`config.mk`:
```
export PLATFORM = ihp-sg13g2
export DESIGN_NAME = decoder_nto2n_pipe
export DESIGN_NICKNAME = d
export VERILOG_FILES = /design/src/rtl/decoder_nto2n_pipe.sv
export SDC_FILE = /design/constraint.sdc
export NUM_CORES = 1
export LEC_CHECK = 0
export BUFFER_PORTS_ARGS = -buffer_cell sg13g2_buf_2
export CAP_MARGIN = 10
export CORE_AREA = 24 24 87 90
export DETAILED_ROUTE_END_ITERATION = 6
export DIE_AREA = 0 0 111 114
export GPL_TIMING_DRIVEN = 0
export PLACE_DENSITY = 0.67
export RECOVER_POWER = 100
export REMOVE_ABC_BUFFERS = 1
export SYNTH_ARGS = -nofsm -noshare
export SYNTH_HDL_FRONTEND = slang
export SYNTH_SLANG_ARGS = --single-unit
```
`constraint.sdc`:
```
create_clock -name clk -period 1.5 [get_ports clk]
set_input_delay 0.225 -clock clk [delete_from_list [all_inputs] [get_ports clk]]
set_output_delay 0.225 -clock clk [all_outputs]
set_load 0.02 [all_outputs]
```
`src/rtl/decoder_nto2n_pipe.sv`:
```
`default_nettype none
// ============================================================================
//  Module   : decoder_nto2n_pipe
//  Purpose  : Registered N_IN-to-2**N_IN one-hot decoder with valid/ready
//             handshake and a sweep mode that walks every output line once.
//             Macro DECODER_ACTIVE_LOW_EN selects active-low out_y.
//  Revision : 1.0 - initial release
// ============================================================================
module decoder_nto2n_pipe #(
    parameter int N_IN = 3
) (
    input  logic                 clk,
    input  logic                 rst,
    input  logic                 en,
    input  logic                 mode,
    input  logic                 in_valid,
    output logic                 in_ready,
    input  logic [N_IN-1:0]      in_sel,
    output logic                 out_valid,
    input  logic                 out_ready,
    output logic [(1<<N_IN)-1:0] out_y,
    output logic                 sweep_done
);

    localparam int W = 1 << N_IN;

    localparam logic [0:0] ST_IDLE  = 1'b0;
    localparam logic [0:0] ST_SWEEP = 1'b1;

    localparam logic [N_IN:0]   CNT_ONE  = (N_IN+1)'(1);
    localparam logic [N_IN:0]   CNT_FULL = {1'b1, {N_IN{1'b0}}};
    localparam logic [N_IN-1:0] IDX_ONE  = N_IN'(1);

`ifdef DECODER_ACTIVE_LOW_EN
    localparam logic [W-1:0] Y_POL = {W{1'b1}};
`else
    localparam logic [W-1:0] Y_POL = {W{1'b0}};
`endif

    logic [0:0]      state_q,      state_d;
    logic            out_valid_q,  out_valid_d;
    logic [N_IN-1:0] idx_q,        idx_d;
    logic [N_IN:0]   cnt_q,        cnt_d;
    logic            sweep_done_q, sweep_done_d;
    logic [W-1:0]    out_y_q,      out_y_d;

    logic w_accept;
    logic w_consume;
    logic [W-1:0] w_onehot;

    // The cycle carrying sweep_done keeps the input closed, even though the FSM is already idle.
    assign in_ready  = !rst && en && (state_q == ST_IDLE) && !sweep_done_q
                       && (!out_valid_q || out_ready);
    assign w_accept  = in_valid && in_ready;
    assign w_consume = out_valid_q && out_ready;

    always_comb begin
        state_d      = state_q;
        out_valid_d  = out_valid_q;
        idx_d        = idx_q;
        cnt_d        = cnt_q;
        sweep_done_d = 1'b0;

        if (!en) begin
            state_d     = ST_IDLE;
            out_valid_d = 1'b0;
            cnt_d       = '0;
        end else if (state_q == ST_IDLE) begin
            if (w_accept) begin
                out_valid_d = 1'b1;
                idx_d       = in_sel;
                if (mode) begin
                    state_d = ST_SWEEP;
                    cnt_d   = CNT_ONE;
                end else begin
                    cnt_d   = '0;
                end
            end else if (w_consume) begin
                out_valid_d = 1'b0;
            end
        end else begin
            if (w_consume) begin
                if (cnt_q == CNT_FULL) begin
                    out_valid_d  = 1'b0;
                    state_d      = ST_IDLE;
                    cnt_d        = '0;
                    sweep_done_d = 1'b1;
                end else begin
                    idx_d = idx_q + IDX_ONE;
                    cnt_d = cnt_q + CNT_ONE;
                end
            end
        end
    end

    // Output is decoded from next-state values so the one-hot lands in a register.
    always_comb begin
        w_onehot = {{(W-1){1'b0}}, 1'b1} << idx_d;
        out_y_d  = (out_valid_d ? w_onehot : {W{1'b0}}) ^ Y_POL;
    end

    always_ff @(posedge clk) begin
        if (rst) begin
            state_q      <= ST_IDLE;
            out_valid_q  <= 1'b0;
            idx_q        <= '0;
            cnt_q        <= '0;
            sweep_done_q <= 1'b0;
            out_y_q      <= Y_POL;
        end else begin
            state_q      <= state_d;
            out_valid_q  <= out_valid_d;
            idx_q        <= idx_d;
            cnt_q        <= cnt_d;
            sweep_done_q <= sweep_done_d;
            out_y_q      <= out_y_d;
        end
    end

    assign out_valid  = out_valid_q;
    assign out_y      = out_y_q;
    assign sweep_done = sweep_done_q;

endmodule
`default_nettype wire

```
# After elaboration in Yosys (flattened, before gate mapping)
# Index checks and enable logic that the tools add are counted.
totals:
  in_bits: 9
  output_inout_bits: 11
  ff_bits: 18
op_classes:
  n_addsub: 2
  reduce_logical: 15
  n_bitwise: 4
  muxes: 22
  n_eq_ne: 2
  n_shift: 1
ops:
  columns: ["cell", "n"]
  rows:
  - ["2-to-1 mux 4 bit", 4]
  - ["2-to-1 mux 3 bit", 5]
  - ["2-to-1 mux 1 bit", 13]
  - ["<< shifter 1 x 3 -> 8 bit (first input constant)", 1]
  - ["logical AND 1 bit", 6]
  - ["adder 4 x 1 -> 4 bit (second input constant)", 1]
  - ["equality test 4 bit (second input constant)", 1]
  - ["NOT 1 bit", 4]
  - ["OR reduction 2 bit", 2]
  - ["OR reduction 4 bit", 1]
  - ["adder 3 x 1 -> 3 bit (second input constant)", 1]
  - ["logical NOT 1 bit", 3]
  - ["!= test 2 x 1 -> 1 bit (second input constant)", 1]
  - ["AND reduction 2 bit", 1]
  - ["nonzero test 2 bit", 1]
  - ["logical OR 1 bit", 1]

# Longest topological paths before layout
# Gate-level depths: netlist of the first run.
logic_depth:
  word_depth: 11
  ltp_mapped: 7
  ltp_nobuf: 7

# Worst setup path before layout of the first run
# No wires, ideal clock.
synth_timing:
  path_kind: "register to register"
  start: "reg out_valid_q, in the netlist out_valid"
  end: "reg out_y_q[0], in the netlist out_y[0]"
  arrival_ns: 1.132
  stages_incl_launch_ff: 7
  path_slack_ns: 0.244
  required_time_ns: 1.376
  synth_period_minus_slack_ns: 1.256
  setup_time_ns: 0.124
  cell_sequence: "dfrbpq_1 nor2b_2 nor4_2 mux2_1 a221oi_1 nand2_1 nor2_1"
synth_between:
  elab_chain_cells: 9
  word_cells_on_any_way: 18
  cone_classes: "shift: 1; mux: 10; bitwise: 1; reduce/logical: 6"
synth_lines:
  columns: ["item", "line_no", "rtl"]
  rows:
  - ["start, declared", "41", "logic out_valid_q, out_valid_d;"]
  - ["start signal, assigned", "112", "out_valid_q <= out_valid_d;"]
  - ["logical NOT 1 bit", "53", "&& (!out_valid_q || out_ready);"]
  - ["logical OR 1 bit", "53", null]
  - ["logical AND 1 bit", "53", null]
  - ["logical AND 1 bit", "54", "assign w_accept = in_valid && in_ready;"]
  - ["2-to-1 mux 1 bit", "69", "if (w_accept) begin"]
  - ["2-to-1 mux 1 bit", "68", "end else if (state_q == ST_IDLE) begin"]
  - ["2-to-1 mux 1 bit", "64", "if (!en) begin"]
  - ["NOT 1 bit (no line)", null, null]
  - ["OR reduction 2 bit (no line)", null, null]
  - ["end signal, assigned", "116", "out_y_q <= out_y_d;"]
  - ["end, declared", "45", "logic [W-1:0] out_y_q, out_y_d;"]
# Parallel ways exist; a longest one is shown, timed or not.
# A chain may end at the register's enable or synchronous reset.

# Worst setup path after layout of the first run
layout_timing:
  start: "in rst"
  end: "reg idx_q[1]"
layout_between:
  elab_chain_cells: 9
layout_lines:
  columns: ["item", "line_no", "rtl"]
  rows:
  - ["start, declared", "13", "input logic rst,"]
  - ["logical NOT 1 bit", "52", "assign in_ready = !rst && en && (state_q == ST_IDLE) && !sweep_done_q"]
  - ["logical AND 1 bit (3 in series)", "52", null]
  - ["logical AND 1 bit", "53", null]
  - ["logical AND 1 bit", "54", null]
  - ["2-to-1 mux 3 bit", "69", null]
  - ["2-to-1 mux 3 bit", "68", null]
  - ["2-to-1 mux 3 bit", "64", null]
  - ["end signal, assigned", "113", "idx_q <= idx_d;"]
  - ["end, declared", "42", "logic [N_IN-1:0] idx_q, idx_d;"]
# Parallel ways exist; a longest one is shown, timed or not.

==> results of run 1 <==
## metrics by stage
| stage | hold slack (ns) | setup slack [ns] | area, sq um | setup TNS (ns) |
|---|---|---|---|---|
| floorplan | 0.278 | 0.160 | 1830 | 0 |
| global placement | 0.305 | -0.201 | 2000 | -1.45 |
| detailed placement | 0.308 | -0.243 | 2020 | -1.83 |
| CTS | 0.152 | 0.0490 | 2090 | 0 |
| global route | 0.147 | 0.0195 | 2110 | 0 |
| finish | 0.165 | 0.124 | 2110 | 0 |
## power by group through the flow
stage / Sequential (W) / Clock (W) / Combinational, W
6_report: 0.000663 / 0.000184 / 0.0000705
5_1_grt: 0.000661 / 0.000217 / 0.0000787
4_1_cts: 0.000661 / 0.000196 / 0.0000671
3_5_place_dp: 0.000674 / 0 / 0.0000641
3_3_place_gp: 0.000674 / 0 / 0.0000612
2_1_floorplan: 0.000676 / 0 / 0.0000379
## flip-flops by register name, summed over array words and instances, names as in the netlist
signal      cells
out_y           8
cnt_q           4
sweep_done      1
out_valid       1
idx_q           3
state_q         1
## worst max-delay path: cells and delay by family
| kind | cells | cell delay [ns] |
|---|---|---|
| AND/OR/NAND/NOR | 3 | 0.37 |
| AO/OA/AOI/OAI | 1 | 0.15 |
| buffers and inverters | 5 | 0.53 |
| multiplexers | 1 | 0.20 |
## routing by layer
| metal | track usage | vias to the layer above | part of all wire |
|---|---|---|---|
| Metal5 | 0 | - | 0 |
| Metal4 | 0.00231 | 0 | 0.027 |
| Metal3 | 0.0571 | 10 | 0.40 |
| Metal2 | 0.112 | 345 | 0.57 |
| Metal1 | - | 450 | - |
## kinds of logic (layout without fill, tap and decap cells)
kind of cell / after synthesis / in the layout / synth area share
buf+inv: 7 / 39 / 0.0294
mux: 4 / 4 / 0.0420
other cells: 1 / 18 / 0.00420
flops: 18 / 18 / 0.511
compound gates: 18 / 18 / 0.108
xor+xnor: 3 / 3 / 0.0252
simple gates: 51 / 51 / 0.280
## cell usage in the layout (no fill, tap or decap), types with 2 or more instances in the layout
master / netlist / final
tiehi: 1 / 18
dfrbpq_1: 18 / 17
buf_1: 0 / 17
nor2_1: 14 / 14
buf_2: 1 / 14
nor3_1: 9 / 9
a21oi_1: 8 / 8
inv_1: 5 / 7
nand2_1: 5 / 5
mux2_1: 4 / 4
nand3_1: 4 / 4
a22oi_1: 3 / 3
o21ai_1: 3 / 3
nand2b_1: 4 / 3
nor2b_2: 2 / 2
a21o_1: 2 / 2
nand3b_1: 2 / 2
nor4_2: 2 / 2
nand4_1: 2 / 2
and2_1: 2 / 2
xnor2_1: 2 / 2
a221oi_1: 2 / 2
## final cells by class
| class | count | share of cell area |
|---|---|---|
| flip-flops and latches | 18 | 0.419 |
| tie cells | 18 | 0.0619 |
| clock buffers | 5 | 0.0215 |
| clock inverters | 2 | 0.00516 |
| multi-input cells | 76 | 0.376 |
| inverters | 5 | 0.0129 |
| repair buffers | 27 | 0.104 |
## repair_timing
action / 4_1_cts / 5_1_grt
hold endpoints to repair: 0 / 0
endpoints found under the setup margin: 6 / 7
gates resized for setup: 0 / 4
setup buffers: 2 / 3
pin swaps: 1 / 1
## path summary, 6_finish.rpt
check	endpoint	cells past startpoint	slack [ns]
min	idx_q[1]	2	0.17
max	idx_q[1]	10	0.12
min reg2reg	cnt_q[3]	2	0.32
max reg2reg	idx_q[1]	8	0.16
==> metrics.txt, run 1 <==
CTS tree done; Post-synth top cells dfrbpq_1 (18), nor2_1 (14), nor3_1 (9), a21oi_1 (8); total grt overflow 0; first-pass GRT wire length 5410 um; ANT nets after route 0; most frequent cell after synthesis dfrbpq_1; multi-input combinational cell area between 700 and 800 sq um; IO buf count 19; Seq cells post-synth 18; WL Metal2 slightly below 2000 um; hold buffer count at cts 0; Clock power frac 0.201; total iterations of the first detailed-routing run 4; measured slew at the worst slew-check pin 0.228 ns; fin. max-slew vios 0; drt via density 5.33; number of global-route vias before repair 823; WL Metal3 1340 um; Logic pwr share 0.077; PwrDens 435 nW/um^2; dpl hpwl 2580 um; max-fanout violation count 0; warnings from Yosys 1; Total GRT Usage 0.0409; Fill cells 225; status complete, no violations; drt drc 0; pin count of the biggest net entering global routing 9; Synth cell types 28; Metal4 Wirelength slightly above 90 um; Die Ht 114 um; clk sinks 18; Syn Area/Cell 16.9 sq um; synthesized area 1730 sq um; Worst EP arrival 1.48 ns; Critical Path RT 1.60 ns; fraction of layout cells with a size suffix above 1 0.152; Core ar. roughly 3800 sq um; Cells after DPL 139; total inserted antenna cells 0; sw power 0.000161 W; chip width 111 um; switch share 0.175; Worst Setup SP rst; initial antenna violation count 0; placer congestion estimate between 0.4 and 0.5; Setup Crit Path Kind input port to flip-flop; H-tree depth 2; CTS Buf Count 5; class of the worst hold path input port to flip-flop; RSZ-0062 raised after global routing no; ranking of synthesized cells by area dfrbpq_1 (51%), nor2_1 (5.9%), nor3_1 (4.7%); initial DRC count slightly below 70; CP Cell Sequence buf_2, nand2b_2, buf_4, nor4_2, mux2_1, a221oi_1, buf_1, buf_1, buf_1, nor2_1; internal power 0.000757 W; Slew headroom 0.909; Rows 16; Clock Path Buffers 2; Worst setup SP type input port; Layout Area Growth over Synthesis 22.2%; Peak Freq 0.727 GHz; # nets final between 150 and 200; Initial Util 0.454; Max Fanout on Critical Path 8; die area around 13000 sq um; Hold Vio Cnt, Final 0; fin util 0.555; FF-to-FF Start out_valid; routed via count roughly 800; leakage power 112 nW; Maximum Capacitance Violations 0; Cell Count, Final, Fillers Out 151; CP dominant cell by count buf_1; Worst-path clk slew 0.07 ns; CP max stage delay 0.20 ns; Tmin final 1.38 ns; Worst path slowest cell nor4_2; cell count after synthesis 102; I/O pin count 20; peak supply drop 3310 uV; Fin Clk Skew 0.0150 ns; Well Taps 0; register area 884 sq um; Worst-Skew Late Latency 0.20 ns; Hold Crit Start rst; Reg power frac 0.722; Detailed Route WL 3350 um; final period utilization 0.917; Total Power just over 0.0009 W; Yosys top cell area share 0.511; # setup viols final 0; WL/cell around 22 um; Main synth FF type dfrbpq_1; Yosys top cell by area dfrbpq_1; Crit. End Element flip-flop; register area share after synthesis 0.511; CTS root buffer buf_2
Note: power is estimated with default switching activity, not from simulation.
==> run 2: changes to the inputs <==
--- a/config.mk
+++ b/config.mk
@@ -7,9 +7,9 @@
 export LEC_CHECK = 0
 export BUFFER_PORTS_ARGS = -buffer_cell sg13g2_buf_2
 export CAP_MARGIN = 10
-export CORE_AREA = 24 24 87 90
+export CORE_AREA = 18 18 81 84
 export DETAILED_ROUTE_END_ITERATION = 6
-export DIE_AREA = 0 0 111 114
+export DIE_AREA = 0 0 99 102
 export GPL_TIMING_DRIVEN = 0
 export PLACE_DENSITY = 0.67
 export RECOVER_POWER = 100
==> metrics.txt, run 2 (synthesized netlist as in run 1, its figures left out) <==
fin. max-slew vios 0 (unchanged); Hold Path Depth 2 (unchanged); Worst path slowest cell mux2_1; CP max stage delay 0.21 ns (about the same); final period utilization 0.919 (+0.00196); H-tree depth 2 (unchanged); Crit. End Element flip-flop; r2r worst-path depth 7 (-1); first-pass GRT wire length 5090 um (-5.9%); setup_tns 0 ns (unchanged); CP Cell Sequence buf_2, nand2b_1, buf_1, nor4_2, mux2_1, a22oi_1, nand3_1, buf_4, nor3_1; total iterations of the first detailed-routing run 4 (unchanged); Clock power frac 0.197 (-0.004); delay-heaviest family, CP simple AND/OR/NAND/NOR gates; Tmin final 1.38 ns (+0.00294 ns); Rows 17 (+1); hold slack 0.178 ns (+0.0124 ns); drt via density 5.43 (+1.8%); worst path buffer plus inverter count 3 (-2); hold buffer count at cts 0 (unchanged); CTS root buffer buf_2; placer congestion estimate 0.470 (-4.4%); leakage power 122 nW (+8.8%); switch share 0.170 (-0.00501); CTS Buf Count 5 (unchanged); Hold EP idx_q[2]; Cells after DPL 139 (unchanged); drt drc 0 (unchanged); IO buf count 19 (unchanged); peak supply drop 1950 uV (-41%); R2R Path End out_y[3]; sw power 0.000155 W (-3.5%); I/O pin count 20 (unchanged); Layout Area Growth over Synthesis 22.2% (unchanged); # setup viols final 0 (unchanged); max-fanout violation count 0 (unchanged); Worst-Skew Late Latency 0.19 ns (about the same); Core ar. 4010 sq um (+5.4%); RSZ-0062 raised after global routing no; Total Power 0.000912 W (-0.61%); Detailed Route WL 3070 um (-8.6%); total inserted antenna cells 0 (unchanged); class of the worst hold path input port to flip-flop; Fin Clk Skew 0.0111 ns (-0.00391 ns); Logic pwr share 0.077 (about the same); clk sinks 18 (unchanged); Die Ht 102 um (-11%); flop-to-flop setup slack 0.17 ns (about the same); max FFs per register 8 (unchanged); Setup Crit Path Kind input port to flip-flop; Initial Util 0.431 (-0.0234); FF-to-FF Start out_valid; Cell Count, Final, Fillers Out 152 (+0.66%); routed via count 825 (+2.5%); status complete, no violations; Clock Path Buffers 2 (unchanged); CTS tree done; Worst setup SP type input port; Slew headroom 0.897 (-0.0115); Total GRT Usage 0.0463 (+0.00539); WL/cell 20.2 um (-9.2%); pin count of the biggest net entering global routing 9 (unchanged); chip width 99 um (-11%); measured slew at the worst slew-check pin 0.257 ns (+0.0288 ns); internal power 0.000757 W (about the same); highest-count cells in the layout ignoring fill and taps dfrbpq_1 (18), tiehi (18), buf_1 (18); Worst EP arrival 1.43 ns (-0.05 ns); number of global-route vias before repair 807 (-1.9%); fraction of layout cells with a size suffix above 1 0.138 (-0.0142); Hold Crit Start rst; Peak Freq 0.725 GHz (-0.21%); ANT nets after route 0 (unchanged); total grt overflow 0 (unchanged); Hold Vio Cnt, Final 0 (unchanged); Reg power frac 0.726 (+0.004); # nets final 161 (+0.63%); PwrDens 432 nW/um^2 (-0.61%); initial antenna violation count 0 (unchanged); Well Taps 0 (unchanged); Max Fanout on Critical Path 8 (unchanged); die area 10100 sq um (-20%); Worst-path clk slew 0.06 ns (about the same); initial DRC count 53 (-22%); dpl hpwl 2320 um (-10%); Maximum Capacitance Violations 0 (unchanged); Critical Path RT 1.55 ns (-0.05 ns)
==> run 2: repair_timing <==
action,CTS,global route
setup endpoints to repair,2,7
pin swaps,1,1
resized for setup,0,0
setup buffers,3,3
==> run 2: worst max-delay path by stage <==
stage                     from        to  slack, ns  cells after the start
final                      rst  out_y[3]       0.12                      9
after global routing       rst  out_y[3]       0.02                      9
after CTS                  rst  out_y[3]       0.05                      8
after detailed placement   rst  out_y[0]      -0.21                      8
after global placement     rst  out_y[0]      -0.20                      7
after floorplan            rst  out_y[0]       0.16                      6
==> run 2: layout make-up <==
class,instances,area (sq um)
fill,250,1900
sequential,18,882
multi-input combinational,76,787
timing repair buffer,28,227
tie,18,131
clock buffer,5,45.4
inverter,5,27.2
clock inverter,2,10.9
==> run 2: stage by stage <==
| stage | util | cell area (sq um) | worst slack, ns |
|---|---|---|---|
| finish | 0.526 | 2110 | 0.121 |
| detailed placement | 0.504 | 2020 | -0.214 |
| floorplan | - | 1830 | 0.160 |
| global placement | 0.499 | 2000 | -0.204 |
| global route | 0.526 | 2110 | 0.0202 |
| CTS | 0.524 | 2100 | 0.0523 |
==> run 2: metal layers <==
layer   wire length, um  part of all wire  up-vias  track usage
Metal5                0                 0        -            0
Metal4              129             0.042        0      0.00235
Metal3             1250              0.41       23       0.0673
Metal2             1690              0.55      350        0.121
Metal1                -                 -      452            -
==> run 2: power by group through the flow <==
stage | Clock, W | Combinational [W] | Sequential [W]
final | 0.000180 | 0.0000699 | 0.000663
after global routing | 0.000211 | 0.0000783 | 0.000661
after CTS | 0.000186 | 0.0000679 | 0.000662
after detailed placement | 0 | 0.0000639 | 0.000674
after global placement | 0 | 0.0000608 | 0.000674
after floorplan | 0 | 0.0000379 | 0.000676
==> run 3: changes to the inputs <==
--- a/config.mk
+++ b/config.mk
@@ -8,10 +8,12 @@
 export BUFFER_PORTS_ARGS = -buffer_cell sg13g2_buf_2
 export CAP_MARGIN = 10
 export CORE_AREA = 18 18 81 84
+export CTS_CLUSTER_SIZE = 7
 export DETAILED_ROUTE_END_ITERATION = 6
 export DIE_AREA = 0 0 99 102
 export GPL_TIMING_DRIVEN = 0
-export PLACE_DENSITY = 0.67
+export HOLD_SLACK_MARGIN = 0.15
+export PLACE_DENSITY_LB_ADDON = 0.3
 export RECOVER_POWER = 100
 export REMOVE_ABC_BUFFERS = 1
 export SYNTH_ARGS = -nofsm -noshare
==> metrics.txt, run 3 (synthesized netlist as in run 1, its figures left out) <==
CTS tree done; register area 882 sq um (unchanged); Detailed Route WL 3100 um (+1.2%); Worst-Skew Late Latency 0.20 ns (about the same); Rows 17 (unchanged); Reg power frac 0.727 (about the same); IO buf count 19 (unchanged); max FFs per register 8 (unchanged); Hold Vio Cnt, Final 0 (unchanged); I/O pin count 20 (unchanged); total iterations of the first detailed-routing run 4 (unchanged); peak supply drop 2130 uV (+9.3%); Total GRT Usage 0.0483 (+0.00198); die area 10100 sq um (unchanged); R2R Path End out_y[4]; Setup Crit Path Kind input port to flip-flop; total grt overflow 0 (unchanged); Worst-path clk slew 0.07 ns (about the same); Max Fanout on Critical Path 8 (unchanged); measured slew at the worst slew-check pin 0.226 ns (-0.0309 ns); initial DRC count 64 (+21%); switch share 0.171 (+0.000820); Critical Path RT 1.57 ns (+0.02 ns); flop-to-flop setup slack 0.16 ns (about the same); dpl hpwl 2390 um (+3.0%); # nets final 160 (-0.62%); multi-input combinational cell area 787 sq um (unchanged); leakage power 125 nW (+2.5%); # setup viols final 0 (unchanged); Logic pwr share 0.075 (-0.002); fin. max-slew vios 0 (unchanged); chip width 99 um (unchanged); Resize count post-CTS 0 (unchanged); drt via density 5.52 (+1.8%); first-pass GRT wire length 5170 um (+1.6%); routed via count 834 (+1.1%); Slew headroom 0.910 (+0.0123); initial antenna violation count 0 (unchanged); Initial Util 0.431 (unchanged); final period utilization 0.928 (+0.00917); Well Taps 0 (unchanged); Hold Path Depth 2 (unchanged); Clock Path Buffers 2 (unchanged); Peak Freq 0.718 GHz (-0.99%); total inserted antenna cells 0 (unchanged); Crit. End Element flip-flop; sw power 0.000156 W (+0.48%); Layout Area Growth over Synthesis 21.7%; H-tree depth 2 (unchanged); class of the worst hold path input port to flip-flop; ANT nets after route 0 (unchanged); Core ar. 4010 sq um (unchanged); RSZ-0062 raised after global routing no; clk sinks 18 (unchanged); drt drc 0 (unchanged); pin count of the biggest net entering global routing 9 (unchanged); Worst EP arrival 1.46 ns (+0.03 ns); internal power 0.000756 W (-0.10%); hold buffer count at cts 0 (unchanged); placer congestion estimate 0.477 (+1.4%); Maximum Capacitance Violations 0 (unchanged); CTS root buffer buf_2; FF-to-FF Start out_valid; Die Ht 102 um (unchanged); r2r worst-path depth 7 (unchanged); Cell Count, Final, Fillers Out 151 (-0.66%); Fin Clk Skew 0.0144 ns (+0.00329 ns); Hold Crit Start rst; max-fanout violation count 0 (unchanged); fin util 0.524 (-0.00181); CTS Buf Count 5 (unchanged); Fill cells 243 (-2.8%); Hold EP idx_q[0]; Worst setup SP type input port; Tmin final 1.39 ns (+0.0138 ns); fraction of layout cells with a size suffix above 1 0.139 (+0.000915); WL/cell 20.6 um (+1.9%); Clock power frac 0.198 (about the same); number of global-route vias before repair 852 (+5.6%); Cells after DPL 139 (unchanged); PwrDens 434 nW/um^2 (+0.34%); highest-count cells in the layout ignoring fill and taps dfrbpq_1 (18), tiehi (18), buf_1 (17); status complete, no violations
run 3: worst max-delay path, stage by stage:
cell	delay (ns)
buf_2	0.08
nand2b_1	0.14
buf_1	0.18
nor4_2	0.20
mux2_1	0.21
a221oi_1	0.14
buf_2	0.14
nand2_1	0.07
nor2_1	0.06
run 3: final cells by class:
class / count / share of cell area
sequential: 18 / 0.419
multi-input combinational: 76 / 0.374
inverter: 5 / 0.0129
tie: 18 / 0.0621
clock inverter: 2 / 0.00518
timing repair buffer: 27 / 0.104
clock buffer: 5 / 0.0216
run 3: how the worst max path moves through the flow:
stage          start        to  slack [ns]  depth (start not counted)
2_1_floorplan    rst  out_y[0]        0.16                          6
3_3_place_gp     rst  out_y[1]       -0.22                          7
3_5_place_dp     rst  out_y[4]       -0.23                          8
4_1_cts          rst  out_y[3]        0.08                          8
5_1_grt          rst  out_y[3]       0.007                          9
6_report         rst  out_y[4]        0.11                          9
run 3: what timing repair did:
item,4_1_cts,5_1_grt
endpoints found under the setup margin,4,7
setup buffers,2,3
gates cloned,0,0
pin swaps,1,1
run 3: power groups by stage:
| stage | sequential (W) | clock [W] | combinational, W |
|---|---|---|---|
| floorplan | 0.000676 | 0 | 0.0000379 |
| global placement | 0.000674 | 0 | 0.0000611 |
| detailed placement | 0.000674 | 0 | 0.0000636 |
| CTS | 0.000662 | 0.000188 | 0.0000665 |
| global route | 0.000661 | 0.000211 | 0.0000768 |
| finish | 0.000663 | 0.000180 | 0.0000686 |
run 3: stage by stage:
step / setup WS [ns] / cell area [sq um] / power (W) / hold WS (ns) / TNS (ns)
final: 0.108 / 2100 / 0.000912 / 0.169 / 0
after global routing: 0.00729 / 2100 / 0.000949 / 0.156 / 0
after CTS: 0.0773 / 2090 / 0.000916 / 0.166 / 0
after detailed placement: -0.229 / 2020 / 0.000737 / 0.307 / -1.66
after global placement: -0.222 / 2000 / 0.000735 / 0.309 / -1.65
after floorplan: 0.160 / 1830 / 0.000714 / 0.278 / 0
run 3: layer usage:
layer / wire length [um] / up-vias / GRT usage
Metal1: - / 450 / -
Metal4: 125 / 0 / 0
Metal5: 0 / - / 0
Metal2: 1850 / 349 / 0.130
Metal3: 1130 / 35 / 0.0691
